==> src/rtl/pipe_reg_chain.sv <==
// Elastic register chain: DEPTH valid/data stages with combinational back-pressure,
// bubble collapse, clock enable, synchronous clear and an occupancy count.
module pipe_reg_chain #(
    parameter int WIDTH  = 18,
    parameter int DEPTH  = 2,
    parameter bit BYPASS = 1'b0,
    localparam int CW    = $clog2(DEPTH + 1)
) (
    input  logic             clk,
    input  logic             rst,
    input  logic             ce,
    input  logic             sclr,
    input  logic             in_valid,
    output logic             in_ready,
    input  logic [WIDTH-1:0] in_data,
    output logic             out_valid,
    input  logic             out_ready,
    output logic [WIDTH-1:0] out_data,
    output logic [CW-1:0]    count
);

    generate
        if (BYPASS) begin : g_bypass
            logic w_unused_bp;

            assign out_valid   = in_valid;
            assign in_ready    = out_ready;
            assign out_data    = in_data;
            assign count       = '0;
            assign w_unused_bp = &{1'b0, clk, rst, ce, sclr};
        end else begin : g_chain
            logic [DEPTH-1:0]            r_v;
            logic [DEPTH-1:0][WIDTH-1:0] r_d;
            logic [CW-1:0]               r_cnt;
            logic [DEPTH-1:0]            w_rdy;
            logic [DEPTH-1:0]            w_up_v;
            logic [DEPTH-1:0][WIDTH-1:0] w_up_d;
            logic                        w_act;
            logic                        w_in_xfer;
            logic                        w_out_xfer;

            // A stage is ready if it or any stage downstream of it is empty, or the
            // sink accepts; built as a running OR so no signal feeds back on itself.
            always_comb begin
                logic w_acc;
                w_rdy = '0;
                w_acc = out_ready;
                for (int i = DEPTH - 1; i >= 0; i--) begin
                    w_acc    = w_acc | !r_v[i];
                    w_rdy[i] = w_acc;
                end
            end

            always_comb begin
                w_up_v    = '0;
                w_up_d    = '0;
                w_up_v[0] = in_valid;
                w_up_d[0] = in_data;
                for (int i = 1; i < DEPTH; i++) begin
                    w_up_v[i] = r_v[i-1];
                    w_up_d[i] = r_d[i-1];
                end
            end

            assign w_act      = ce & !sclr;
            assign in_ready   = w_rdy[0] & w_act;
            assign out_valid  = r_v[DEPTH-1] & w_act;
            assign out_data   = r_d[DEPTH-1];
            assign count      = r_cnt;
            assign w_in_xfer  = in_valid & in_ready;
            assign w_out_xfer = out_valid & out_ready;

            always_ff @(posedge clk or posedge rst) begin
                if (rst) begin
                    r_v   <= '0;
                    r_d   <= '0;
                    r_cnt <= '0;
                end else if (sclr) begin
                    r_v   <= '0;
                    r_d   <= '0;
                    r_cnt <= '0;
                end else if (ce) begin
                    for (int i = 0; i < DEPTH; i++) begin
                        if (w_rdy[i]) begin
                            r_v[i] <= w_up_v[i];
                            if (w_up_v[i]) r_d[i] <= w_up_d[i];
                        end
                    end
                    case ({w_in_xfer, w_out_xfer})
                        2'b10:   r_cnt <= r_cnt + CW'(1);
                        2'b01:   r_cnt <= r_cnt - CW'(1);
                        default: r_cnt <= r_cnt;
                    endcase
                end
            end
        end
    endgenerate

endmodule

==> config.mk <==
export PLATFORM = ihp-sg13g2
export DESIGN_NAME = pipe_reg_chain
export DESIGN_NICKNAME = d
export VERILOG_FILES = /design/src/rtl/pipe_reg_chain.sv
export SDC_FILE = /design/constraint.sdc
export NUM_CORES = 1
export LEC_CHECK = 0
export BUFFER_PORTS_ARGS = -buffer_cell sg13g2_buf_2
export CAP_MARGIN = 20
export CORE_ASPECT_RATIO = 1.2
export CORE_MARGIN = 20
export CORE_UTILIZATION = 49
export DETAILED_ROUTE_END_ITERATION = 7
export PLACE_DENSITY = 0.74
export SETUP_SLACK_MARGIN = 0.5
export SLEW_MARGIN = 25
export SYNTH_ARGS = -nofsm -noshare
export SYNTH_HDL_FRONTEND = slang
export SYNTH_SLANG_ARGS = --single-unit
==> constraint.sdc <==
create_clock -name clk -period 3 [get_ports clk]
set_input_delay 0.6 -clock clk [delete_from_list [all_inputs] [get_ports clk]]
set_output_delay 0.6 -clock clk [all_outputs]
set_load 0.02 [all_outputs]
==> impl_summary.log, run 1 <==
INFO  metric status = complete, no violations
INFO  metric worst_path_most_repeated_cell = sg13g2_buf_2
INFO  metric postSynthCellCount = 210
INFO  metric detailroute.wirelength.metal3 = 2.36 mm
INFO  metric critical_path.startpoint_type = input port
INFO  metric proportion_of_synthesized_chip_area_in_sequential_cells = a little under three fifths
INFO  metric crit_type = input port to output port
INFO  metric grt_start_max_net_pins = 9
INFO  metric layout.filler_cells = 375
INFO  metric final_net_count = 277
INFO  metric synth_simple_gate_area_share = between 10% and 20%
INFO  metric numClockSinks = 40
INFO  metric number_of_buffers_inserted_during_clock_tree_synthesis = 9
INFO  metric tns = 0 ns
INFO  metric place.gp.congestion = between 0.4 and 0.5
INFO  metric tritoncts = built
INFO  metric critPathRequiredTime = 2.40 ns
INFO  metric die-area = 15,500 µm²
INFO  metric globalRouteTotalUtil = 5.27%
INFO  metric avgSynthCellArea = 16.6 µm²
INFO  metric grt_pass1_wl = 8.85 mm
INFO  metric report.final.slew_viol_count = 0
INFO  metric timing.clock.skew = 0.00491 ns
INFO  metric htree_levels = 3
INFO  metric routedLengthmetal2 = between 3 and 4 mm
INFO  metric irDropWorstVdd = ~4.5 mV
INFO  metric timing_hold_violations_final = 0
INFO  metric synth_compound_gate_area_share = 11.3%
INFO  metric worst_margin_slew = 0.257 ns
INFO  metric tapcell.inserted = 0
INFO  metric postCtsResizedCells = 0
INFO  metric clockBufferDepth = 2
INFO  metric dr.first_iter.drc_count = 92
INFO  metric drt-pass1-iter-count = 4
INFO  metric synth.yosys.warnings = 1
INFO  metric number_of_setup_violations_in_the_final_report = 0
INFO  metric final.period_utilization = 54.1%
INFO  metric detail_route.vias_per_cell = 5.39
INFO  metric floorplan.io_pins = 46
INFO  metric final_layout_size_suffix_gt1_share = around 26%
INFO  metric vias_after_detailed_routing = approximately 1,400
INFO  metric cpMaxStageDelayCell = sg13g2_nand3b_1
INFO  metric maxClockFrequency = 616 MHz
INFO  metric preCtsSetupSlack = 1.31 ns
INFO  metric area_delta_synth_final = 8.50%
INFO  metric routedWlPerCell = 22.3 µm
INFO  metric power_per_cell_area = 270 nW/µm²
INFO  metric drc = 0
INFO  metric crit_path_cell_trace = buf_2 -> nand3b_1 -> and2_1 -> buf_2
INFO  metric fp.coreArea = 6640 µm²
INFO  metric detailed_place_hpwl = approximately 4.5 mm
INFO  metric static-leakage-power = 195 nW
INFO  metric fp.dieH = 132 µm
INFO  metric post_cts_hold_buffer_count = 0
INFO  metric clkTransAtPathRegs = 0.04 ns
INFO  metric synth_xor_area_share = 0%
INFO  metric hold_path_class = register to register
INFO  metric dominant_combinational_cell_family_by_area_after_synthesis = simple AND/OR/NAND/NOR gates
INFO  metric floorplan.rows = 23
INFO  metric route.antenna.remaining_nets = 0
INFO  metric worstSetupEndpointType = output port
INFO  metric final_period_minus_worst_setup_slack = 1.62 ns
INFO  metric globalRouteOverflowTotal = 0
INFO  metric syn-cell-area = 3480 µm²
INFO  metric slew_headroom = 89.8%
INFO  metric path_max_fanout = 6
INFO  metric clock_tree.root_cell = sg13g2_buf_4
INFO  metric synth_seq_cells = 40
INFO  metric max_cap_viol = 0
INFO  metric final_core_utilization = 56.9%
INFO  metric post_synth_mux_area_share = less than 1%
INFO  metric first_global_vias = 1,435
INFO  metric die_width = about 120 µm
INFO  metric ys_types = 22
INFO  metric portBuffers = between 40 and 50
INFO  metric cp_data_arrival_time = 1.02 ns
INFO  metric net_count_of_the_mapped_netlist = 234
INFO  metric unrepaired_setup_endpoints_after_global_routing = false
INFO  metric grt_antenna_before_repair = 0
INFO  metric worst_skew_pair.late_latency = ~0.22 ns
INFO  metric critical_path.max_stage_delay = approximately 0.14 ns
INFO  metric route.metal4.wl = 23 µm
INFO  metric setup_slack = 1.38 ns
INFO  metric wl = 5.60 mm
INFO  metric initial_core_util = 52.4%
INFO  metric cts_setup_buffers = 0
INFO  metric drv_fanout = 0
INFO  metric diodes = 0
## report_power, final
group	switching, W	internal, W	total (W)
Combinational	0.0000330	0.0000216	0.0000546
Sequential	0.00000605	0.000738	0.000744
Clock	0.000110	0.000110	0.000220
Total	0.000149	0.000869	0.00102
## area by class of cell
cell class	count	area, µm²	area share (%)
inverter	20	109	2.88
clock buffer	9	131	3.46
timing repair buffer	62	532	14.1
multi-input combinational	120	1040	27.6
sequential	40	1960	51.9
## registers in the layout, summed over array words and instances (netlist names)
name and flops:
g_chain.r_v 2, g_chain.r_d 18, out_data 18, count 2
## final timing paths
kind                                      from         endpoint  slack (ns)  cells after the start
worst max-delay path                 out_ready         in_ready        1.38                      4
worst min-delay path            g_chain.r_d[8]      out_data[8]        0.28                      2
worst max register to register  g_chain.r_v[1]     out_data[17]        1.79                      6
worst min register to register  g_chain.r_d[8]      out_data[8]        0.28                      2
max in group asynchronous                  rst  g_chain.r_d[13]        1.79                      4
min in group asynchronous                  rst   g_chain.r_d[1]        0.69                      2
## cells in the mapped netlist, drive strengths merged
library cell / n / share of area [%]
nand2: 59 / 13
inv: 20 / 3.1
nand2b: 4 / 1.0
and3: 1 / 0.37
or3: 1 / 0.37
nand3: 1 / 0.26
o21ai: 21 / 5.5
and2: 2 / 0.52
dfrbpq: 40 / 56
nor2b: 4 / 1.1
a22oi: 2 / 0.62
nand4: 1 / 0.31
buf: 30 / 11
nor2: 2 / 0.42
mux2: 1 / 0.52
nand3b: 1 / 0.37
a21oi: 20 / 5.2
## stage by stage
step	hold slack [ns]	cell area (µm²)	total power (W)	std cells
3_5_place_dp	0.274	3640	0.000807	242
6_report	0.284	3770	0.00102	251
2_1_floorplan	0.263	3480	0.000792	210
3_3_place_gp	0.268	3640	0.000806	242
5_1_grt	0.300	3770	0.00105	251
4_1_cts	0.286	3770	0.00102	251
## cells by family (layout without fill, tap and decap cells)
| family | count (synthesis) | in the layout |
|---|---|---|
| AO/OA/AOI/OAI | 43 | 43 |
| buffers and inverters | 50 | 91 |
| flip-flops | 40 | 40 |
| multiplexers | 1 | 1 |
| AND/OR/NAND/NOR | 76 | 76 |
## cell usage in the layout, fill, tap and decap left out, drive strengths merged
master	netlist	layout
a21oi	20	20
a22oi	2	2
and2	2	2
and3	1	1
buf	30	71
dfrbpq	40	40
inv	20	20
mux2	1	1
nand2	59	59
nand2b	4	4
nand3	1	1
nand3b	1	1
nand4	1	1
nor2	2	2
nor2b	4	4
o21ai	21	21
or3	1	1
## layer usage
layer	share of wire, %	global-route usage [%]
Metal2	57	14.1
Metal3	42	7.81
Metal4	0.41	0
Metal5	0	0
## worst max-delay path, delay by kind of cell
| kind | cells | cell delay [ns] |
|---|---|---|
| buffers and inverters | 2 | 0.17 |
| and+or+nand+nor | 2 | 0.24 |
Power figures use the tool's default switching activity.
==> run 2, diff against run 1 <==
--- a/config.mk
+++ b/config.mk
@@ -5,13 +5,14 @@
 export SDC_FILE = /design/constraint.sdc
 export NUM_CORES = 1
 export LEC_CHECK = 0
+export ABC_AREA = 1
 export BUFFER_PORTS_ARGS = -buffer_cell sg13g2_buf_2
 export CAP_MARGIN = 20
 export CORE_ASPECT_RATIO = 1.2
 export CORE_MARGIN = 20
 export CORE_UTILIZATION = 49
 export DETAILED_ROUTE_END_ITERATION = 7
-export PLACE_DENSITY = 0.74
+export PLACE_DENSITY = 0.75
 export SETUP_SLACK_MARGIN = 0.5
 export SLEW_MARGIN = 25
 export SYNTH_ARGS = -nofsm -noshare
==> constraint.sdc (replaced) <==
create_clock -name clk -period 1.6 [get_ports clk]
set_input_delay 0.32 -clock clk [delete_from_list [all_inputs] [get_ports clk]]
set_output_delay 0.32 -clock clk [all_outputs]
set_load 0.02 [all_outputs]
==> run 2 against run 1 <==
Compared with the run above: combinational power grew 140%; design area shrank 0.34%; clock skew shrank 0.00091 ns; non-clock buffer count grew 3; critical path depth shrank 1; critical path type is now register to output port; critical endpoint unchanged; highest routed layer unchanged.
==> impl_summary.log, run 2 <==
INFO  metric number_of_buffers_inserted_during_clock_tree_synthesis = 9 (unchanged)
INFO  metric synth_top_area_share = 59.4% (was 56.3%)
INFO  metric synth.largest_area_cell = sg13g2_dfrbpq_1 (unchanged)
INFO  metric maxClockFrequency = 948 MHz
INFO  metric htree_levels = 3 (unchanged)
INFO  metric crit_type = register to output port (was input port to output port)
INFO  metric synth.cells.most_frequent = sg13g2_dfrbpq_1 (40), sg13g2_nand3_1 (39), sg13g2_o21ai_1 (37) (was sg13g2_nand2_1 (49), sg13g2_dfrbpq_1 (40), sg13g2_o21ai_1 (21))
INFO  metric route.antenna.remaining_nets = 0 (unchanged)
INFO  metric status = complete, no violations (unchanged)
INFO  metric timing_hold_violations_final = 0 (unchanged)
INFO  metric mostFrequentLayoutCells = sg13g2_buf_2 (47), sg13g2_nand3_1 (39), sg13g2_dfrbpq_1 (38), sg13g2_o21ai_1 (37), sg13g2_inv_1 (20) (was sg13g2_nand2_1 (49), sg13g2_buf_2 (45), sg13g2_dfrbpq_1 (40), sg13g2_o21ai_1 (21))
INFO  metric floorplan.io_pins = 46 (unchanged)
INFO  metric final_layout_size_suffix_gt1_share = 30.2% (was 25.9%)
INFO  metric synth_seq_cells = 40 (unchanged)
INFO  metric initial_core_util = 51.0% (was 52.4%)
INFO  metric synth.most_common_cell = sg13g2_dfrbpq_1 (was sg13g2_nand2_1)
INFO  metric net_count_of_the_mapped_netlist = 219 (was 234)
INFO  metric layout_commonest_cell = sg13g2_buf_2 (was sg13g2_nand2_1)
INFO  metric drc = 0 (unchanged)
INFO  metric postSynthCellCount = 195 (was 210)
INFO  metric routedWlPerCell = 23.5 µm (was 22.3 µm)
INFO  metric final_net_count = 268 (was 277)
INFO  metric setup_slack = 0.545 ns (was 1.38 ns)
INFO  metric hold_start = in_data[4] (was g_chain.r_d[8])
INFO  metric portBuffers = 45 (unchanged)
INFO  metric reg2reg_to = g_chain.r_d[11] (was out_data[17])
INFO  metric avgSynthCellArea = 16.9 µm² (was 16.6 µm²)
INFO  metric reg2regPathDepth = 7 (was 6)
INFO  metric worst_skew_pair.late_latency = 0.22 ns (about the same)
INFO  metric timing.clock.skew = 0.00401 ns (was 0.00491 ns)
INFO  metric final.period_utilization = 66.0%
INFO  metric drv_fanout = 0 (unchanged)
INFO  metric diodes = 0 (unchanged)
INFO  metric rr_startpoint = g_chain.r_v[0] (was g_chain.r_v[1])
INFO  metric tns = 0 ns (unchanged)
INFO  metric place.gp.congestion = 0.501 (was 0.499)
INFO  metric ys_types = 21 (was 22)
INFO  metric path_max_fanout = 3 (was 6)
INFO  metric cpMaxStageDelayCell = sg13g2_dfrbpq_2 (was sg13g2_nand3b_1)
INFO  metric numClockSinks = 40 (unchanged)
INFO  metric timing.hold.worst_endpoint = g_chain.r_d[4] (was out_data[8])
INFO  metric max_cap_viol = 0 (unchanged)
INFO  metric wl = 5.69 mm (was 5.60 mm)
INFO  metric dr.first_iter.drc_count = 74 (was 92)
INFO  metric detail_route.vias_per_cell = 5.62 (was 5.39)
INFO  metric synth_top_flop_cell = sg13g2_dfrbpq_1 (unchanged)
INFO  metric clkTransAtPathRegs = 0.04 ns (about the same)
INFO  metric floorplan.rows = 23 (unchanged)
INFO  metric number_of_setup_violations_in_the_final_report = 0 (unchanged)
INFO  metric first_global_vias = 1,440 (was 1,435)
INFO  metric irDropWorstVdd = 1.82 mV (was 4.46 mV)
INFO  metric proportion_of_synthesized_chip_area_in_sequential_cells = 59.4% (was 56.3%)
INFO  metric critical_path.max_stage_delay = 0.20 ns (was 0.14 ns)
INFO  metric grt_start_max_net_pins = 9 (unchanged)
INFO  metric die-area = 14,900 µm² (was 15,500 µm²)
INFO  metric tritoncts = built (unchanged)
INFO  metric detailed_place_hpwl = 4.58 mm (was 4.46 mm)
INFO  metric grt_pass1_wl = 9.01 mm (was 8.85 mm)
INFO  metric preCtsSetupSlack = 0.389 ns (was 1.31 ns)
INFO  metric unrepaired_setup_endpoints_after_global_routing = true (was false)
INFO  metric hold_path_class = input port to register (was register to register)
INFO  metric vias_after_detailed_routing = 1,359 (was 1,352)
INFO  metric static-leakage-power = 183 nW (was 195 nW)
INFO  metric slew_headroom = 91.2% (was 89.8%)
INFO  metric yosys-top-cells-area = sg13g2_dfrbpq_1 (59%), sg13g2_nand3_1 (11%), sg13g2_o21ai_1 (10%) (was sg13g2_dfrbpq_1 (56%), sg13g2_nand2_1 (10%), sg13g2_o21ai_1 (5.5%))
INFO  metric globalRouteOverflowTotal = 0 (unchanged)
INFO  metric grt_antenna_before_repair = 0 (unchanged)
INFO  metric critical_path.startpoint_type = register (was input port)
INFO  metric clock_tree.root_cell = sg13g2_buf_4 (unchanged)
INFO  metric crit_path_cell_trace = nand3_1 -> nor2b_1 -> buf_2 (was buf_2 -> nand3b_1 -> and2_1 -> buf_2)
INFO  metric synth.yosys.warnings = 1 (unchanged)
INFO  metric syn-cell-area = 3300 µm² (was 3480 µm²)
INFO  metric critPathRequiredTime = 1.28 ns (was 2.40 ns)
INFO  metric final_period_minus_worst_setup_slack = 1.06 ns
INFO  metric reg2reg_setup_slack = 0.61 ns (was 1.79 ns)
INFO  metric fp.coreArea = 6470 µm² (was 6640 µm²)
INFO  metric post_cts_hold_buffer_count = 0 (unchanged)
INFO  metric cp_data_arrival_time = 0.74 ns (was 1.02 ns)
INFO  metric globalRouteTotalUtil = 5.56% (was 5.27%)
INFO  metric clockBufferDepth = 2 (unchanged)
INFO  metric power_per_cell_area = 517 nW/µm² (was 270 nW/µm²)
INFO  metric die_width = 115 µm (was 117 µm)
INFO  metric report.final.slew_viol_count = 0 (unchanged)
INFO  metric worstSetupEndpointType = output port (unchanged)
INFO  metric drt-pass1-iter-count = 4 (unchanged)
INFO  metric fp.dieH = 130 µm (was 132 µm)
INFO  metric worst_margin_slew = 0.222 ns (was 0.257 ns)
INFO  metric area_delta_synth_final = 14.0% (was 8.50%)
INFO  metric holdPathStages = 3 (was 2)
INFO  metric tapcell.inserted = 0 (unchanged)
## run 2: cell count changes after synthesis, moves of 3 or more
cell,before,now
sg13g2_buf_4,4,1
sg13g2_inv_4,0,3
sg13g2_buf_1,20,23
sg13g2_o21ai_1,21,37
sg13g2_a21oi_1,20,1
sg13g2_buf_8,5,2
sg13g2_nand2_1,49,8
sg13g2_nand3_1,1,39
sg13g2_nand2_2,10,4
## run 2: cells by family (layout without fill, tap and decap cells)
logic type | Yosys count | after routing | synth area share, %
flops | 40 | 40 | 59.4
xor+xnor | 1 | 1 | 0.440
buf+inv | 53 | 100 | 12.1
simple gates | 62 | 62 | 17.2
compound gates | 39 | 39 | 10.9
## run 2: cell type report
class                      count  area (µm²)
sequential                    40        1960
multi-input combinational    102         940
inverter                      26         163
clock buffer                   9         131
fill                         372        2710
timing repair buffer          65         564
## run 2: layer usage
layer   share of wire, %  track usage, %  vias to the layer above  routed length [µm]
Metal5                 0               0                        -                   0
Metal4               2.9               0                        0                 167
Metal3                41            8.07                       35                2350
Metal2                56            14.8                      570                3180
Metal1                 -               -                      754                   -
## run 2: critical path: cells and delay by family, from the launching register on
family	cells	cell delay [ns]
buf+inv	1	0.10
flops	1	0.20
simple gates	2	0.22
## run 2: timing repair
item                                    4_1_cts  5_1_grt
setup buffers                                 0        0
endpoints found under the setup margin        0       14
resized for setup                             0        3
## run 2: per-stage QoR
step | cells | total power (W) | hold WS, ns | cell area, µm² | utilization, %
2_1_floorplan | 195 | 0.00150 | 0.270 | 3300 | -
3_3_place_gp | 233 | 0.00155 | 0.284 | 3630 | 56.0
3_5_place_dp | 233 | 0.00155 | 0.288 | 3630 | 56.0
4_1_cts | 242 | 0.00195 | 0.258 | 3760 | 58.1
5_1_grt | 242 | 0.00200 | 0.256 | 3760 | 58.1
6_report | 242 | 0.00194 | 0.264 | 3760 | 58.1
## run 2: worst max-delay path by stage
stage / from / to / slack [ns]
global placement: out_ready / g_chain.r_d[13] / 0.41
CTS: g_chain.r_v[1] / in_ready / 0.50
finish: g_chain.r_v[0] / in_ready / 0.54
floorplan: out_ready / g_chain.r_d[0] / 0.62
global route: g_chain.r_v[0] / in_ready / 0.50
detailed placement: out_ready / g_chain.r_d[6] / 0.39
## run 2: power breakdown
group / internal (W) / switching [W]
registers: 0.00139 / 0.00000995
clock network: 0.000206 / 0.000203
logic: 0.0000512 / 0.0000792
==> run 3, diff against run 2 <==
==> constraint.sdc (replaced) <==
create_clock -name clk -period 1 [get_ports clk]
set_input_delay 0.2 -clock clk [delete_from_list [all_inputs] [get_ports clk]]
set_output_delay 0.2 -clock clk [all_outputs]
set_load 0.02 [all_outputs]
==> run 3 against run 2 <==
Compared with the run above: via count grew 16%; critical path depth is the same; sequential cell count is the same; routed wire length grew 22%; sequential power grew 61%; critical endpoint unchanged; clock power grew 87%; first-iteration DRC count shrank 12%.
==> impl_summary.log, run 3 (same netlist as run 2, synthesis figures left out) <==
INFO  metric globalRouteTotalUtil = 6.45% (was 5.56%)
INFO  metric initial_core_util = 51.0% (unchanged)
INFO  metric numClockSinks = 40 (unchanged)
INFO  metric number_of_buffers_inserted_during_clock_tree_synthesis = 9 (unchanged)
INFO  metric htree_levels = 3 (unchanged)
INFO  metric floorplan.io_pins = 46 (unchanged)
INFO  metric die-area = 14,900 µm² (unchanged)
INFO  metric max_cap_viol = 0 (unchanged)
INFO  metric die_width = 115 µm (unchanged)
INFO  metric clock_tree.root_cell = sg13g2_buf_4 (unchanged)
INFO  metric layout.filler_cells = 278 (was 372)
INFO  metric seq_power_share = 67.4% (was 72.2%)
INFO  metric grt_antenna_before_repair = 0 (unchanged)
INFO  metric cpMaxStageDelayCell = sg13g2_dfrbpq_2 (unchanged)
INFO  metric power.combinational.fraction = 9.6% (was 6.7%)
INFO  metric hold_path_class = input port to register (unchanged)
INFO  metric grt_pass1_wl = 10.5 mm (was 9.01 mm)
INFO  metric final_layout_size_suffix_gt1_share = 40.4% (was 30.2%)
INFO  metric worst_skew_pair.late_latency = 0.22 ns (about the same)
INFO  metric worst_margin_slew = 0.234 ns (was 0.222 ns)
INFO  metric crit_path_cell_trace = nand3_1 -> nor2b_1 -> buf_2 (unchanged)
INFO  metric final_net_count = 306 (was 268)
INFO  metric vias_after_detailed_routing = 1,580 (was 1,359)
INFO  metric routedWlPerCell = 24.1 µm (was 23.5 µm)
INFO  metric setup_slack = 0.0648 ns (was 0.545 ns)
INFO  metric drv_fanout = 0 (unchanged)
INFO  metric tapcell.inserted = 0 (unchanged)
INFO  metric critPathRequiredTime = 0.80 ns (was 1.28 ns)
INFO  metric sw_frac_of_total = 16.0% (was 15.1%)
INFO  metric wl = 6.93 mm (was 5.69 mm)
INFO  metric clkTransAtPathRegs = 0.04 ns (about the same)
INFO  metric fp.dieH = 130 µm (unchanged)
INFO  metric final_period_minus_worst_setup_slack = just over 0.9 ns
INFO  metric tritoncts = built (unchanged)
INFO  metric place.gp.congestion = 0.523 (was 0.501)
INFO  metric post_cts_hold_buffer_count = 0 (unchanged)
INFO  metric unrepaired_setup_endpoints_after_global_routing = true (unchanged)
INFO  metric clockBufferDepth = 2 (unchanged)
INFO  metric cp_data_arrival_time = 0.74 ns (about the same)
INFO  metric preCtsSetupSlack = -0.0100 ns (was 0.389 ns)
INFO  metric route.antenna.remaining_nets = 0 (unchanged)
INFO  metric report.final.slew_viol_count = 0 (unchanged)
INFO  metric share_clk_of_total_power = 22.9% (was 21.1%)
INFO  metric globalRouteOverflowTotal = 0 (unchanged)
INFO  metric irDropWorstVdd = 5.74 mV (was 1.82 mV)
INFO  metric static-leakage-power = 157 nW (was 183 nW)
INFO  metric timing.clock.skew = 0.00608 ns (was 0.00401 ns)
INFO  metric power_per_cell_area = 711 nW/µm² (was 517 nW/µm²)
INFO  metric final.period_utilization = 93.5%
INFO  metric power_switching = 0.000535 W (was 0.000292 W)
INFO  metric path_max_fanout = 2 (was 3)
INFO  metric diodes = 0 (unchanged)
INFO  metric first_global_vias = 1,617 (was 1,440)
INFO  metric number_of_setup_violations_in_the_final_report = 0 (unchanged)
INFO  metric crit_type = register to output port (unchanged)
INFO  metric multi_input_comb_area = 956 µm² (was 940 µm²)
INFO  metric fp.coreArea = 6470 µm² (unchanged)
INFO  metric slew_headroom = 90.7% (was 91.2%)
INFO  metric dr.first_iter.drc_count = 65 (was 74)
INFO  metric layout_commonest_cell = sg13g2_buf_1 (was sg13g2_buf_2)
INFO  metric detail_route.vias_per_cell = 5.51 (was 5.62)
INFO  metric grt_start_max_net_pins = 9 (unchanged)
INFO  metric worstSetupEndpointType = output port (unchanged)
INFO  metric maxClockFrequency = 1070 MHz
INFO  metric area_delta_synth_final = 42.4% (was 14.0%)
INFO  metric mostFrequentLayoutCells = sg13g2_buf_1 (44), sg13g2_nand3_1 (39), sg13g2_o21ai_1 (37), sg13g2_buf_2 (32), sg13g2_buf_8 (32) (was sg13g2_buf_2 (47), sg13g2_nand3_1 (39), sg13g2_dfrbpq_1 (38), sg13g2_o21ai_1 (37), sg13g2_inv_1 (20))
INFO  metric hold_slack = 0.141 ns (was 0.264 ns)
INFO  metric critical_path.max_stage_delay = 0.19 ns (was 0.20 ns)
INFO  metric totalPowerFinal = 0.00334 W (was 0.00194 W)
INFO  metric floorplan.rows = 23 (unchanged)
INFO  metric ff_latch_area = 2000 µm² (was 1960 µm²)
INFO  metric status = complete, no violations (unchanged)
INFO  metric internal_power = 0.00281 W (was 0.00165 W)
INFO  metric portBuffers = 45 (unchanged)
INFO  metric detailed_place_hpwl = 4.91 mm (was 4.58 mm)
INFO  metric critical_path.startpoint_type = register (unchanged)
INFO  metric tns = 0 ns (unchanged)
INFO  metric drc = 0 (unchanged)
INFO  metric timing_hold_violations_final = 0 (unchanged)
INFO  metric drt-pass1-iter-count = 4 (unchanged)
run 3: cell types whose count changed in the layout (fill, tap and decap cells not counted), sizes merged:
| cell | delta |
|---|---|
| buf | +45 |
run 3: per-layer routing:
metal   routed length [µm]  GRT usage (%)
Metal5                   7              0
Metal4                 133              0
Metal3                2620           8.74
Metal2                4170           17.9
run 3: what timing repair did:
action | CTS | global route
resized for setup | 59 | 7
setup buffers | 22 | 5
setup endpoints to repair | 62 | 62
pin swaps | 6 | 12
run 3: layout make-up:
| type | count | area share, % |
|---|---|---|
| clock buffers | 16 | 3.86 |
| inverters | 26 | 4.63 |
| multi-input cells | 102 | 20.4 |
| flip-flops and latches | 40 | 42.6 |
| repair buffers | 103 | 28.6 |
run 3: worst max-delay path: cells and delay by family (launching register included):
family,cells,cell delay [ns]
AND/OR/NAND/NOR,2,0.22
flip-flops,1,0.19
buffers and inverters,1,0.10
run 3: power by group through the flow:
stage	clock network [W]	logic (W)	registers, W
6_report	0.000766	0.000321	0.00225
5_1_grt	0.000848	0.000346	0.00225
4_1_cts	0.000784	0.000312	0.00225
3_5_place_dp	0	0.000243	0.00227
3_3_place_gp	0	0.000239	0.00227
2_1_floorplan	0	0.000132	0.00227
run 3: worst paths after layout:
check	from	to	slack [ns]	depth (start not counted)
max in group asynchronous	rst	g_chain.r_d[15]	0.50	3
min in group asynchronous	rst	g_chain.r_d[16]	0.20	2
hold / removal	in_data[4]	g_chain.r_d[4]	0.14	3
setup / recovery	g_chain.r_v[0]	in_ready	0.06	3
hold reg to reg	g_chain.r_d[14]	out_data[14]	0.30	2
setup reg to reg	g_chain.r_v[0]	g_chain.r_d[6]	0.08	7
run 3: stage by stage:
stage | utilization, % | cells | instance area, µm²
2_1_floorplan | - | 195 | 3370
3_3_place_gp | 59.2 | 244 | 3830
3_5_place_dp | 59.2 | 244 | 3830
4_1_cts | 71.5 | 282 | 4620
5_1_grt | 72.6 | 287 | 4700
6_report | 72.6 | 287 | 4700
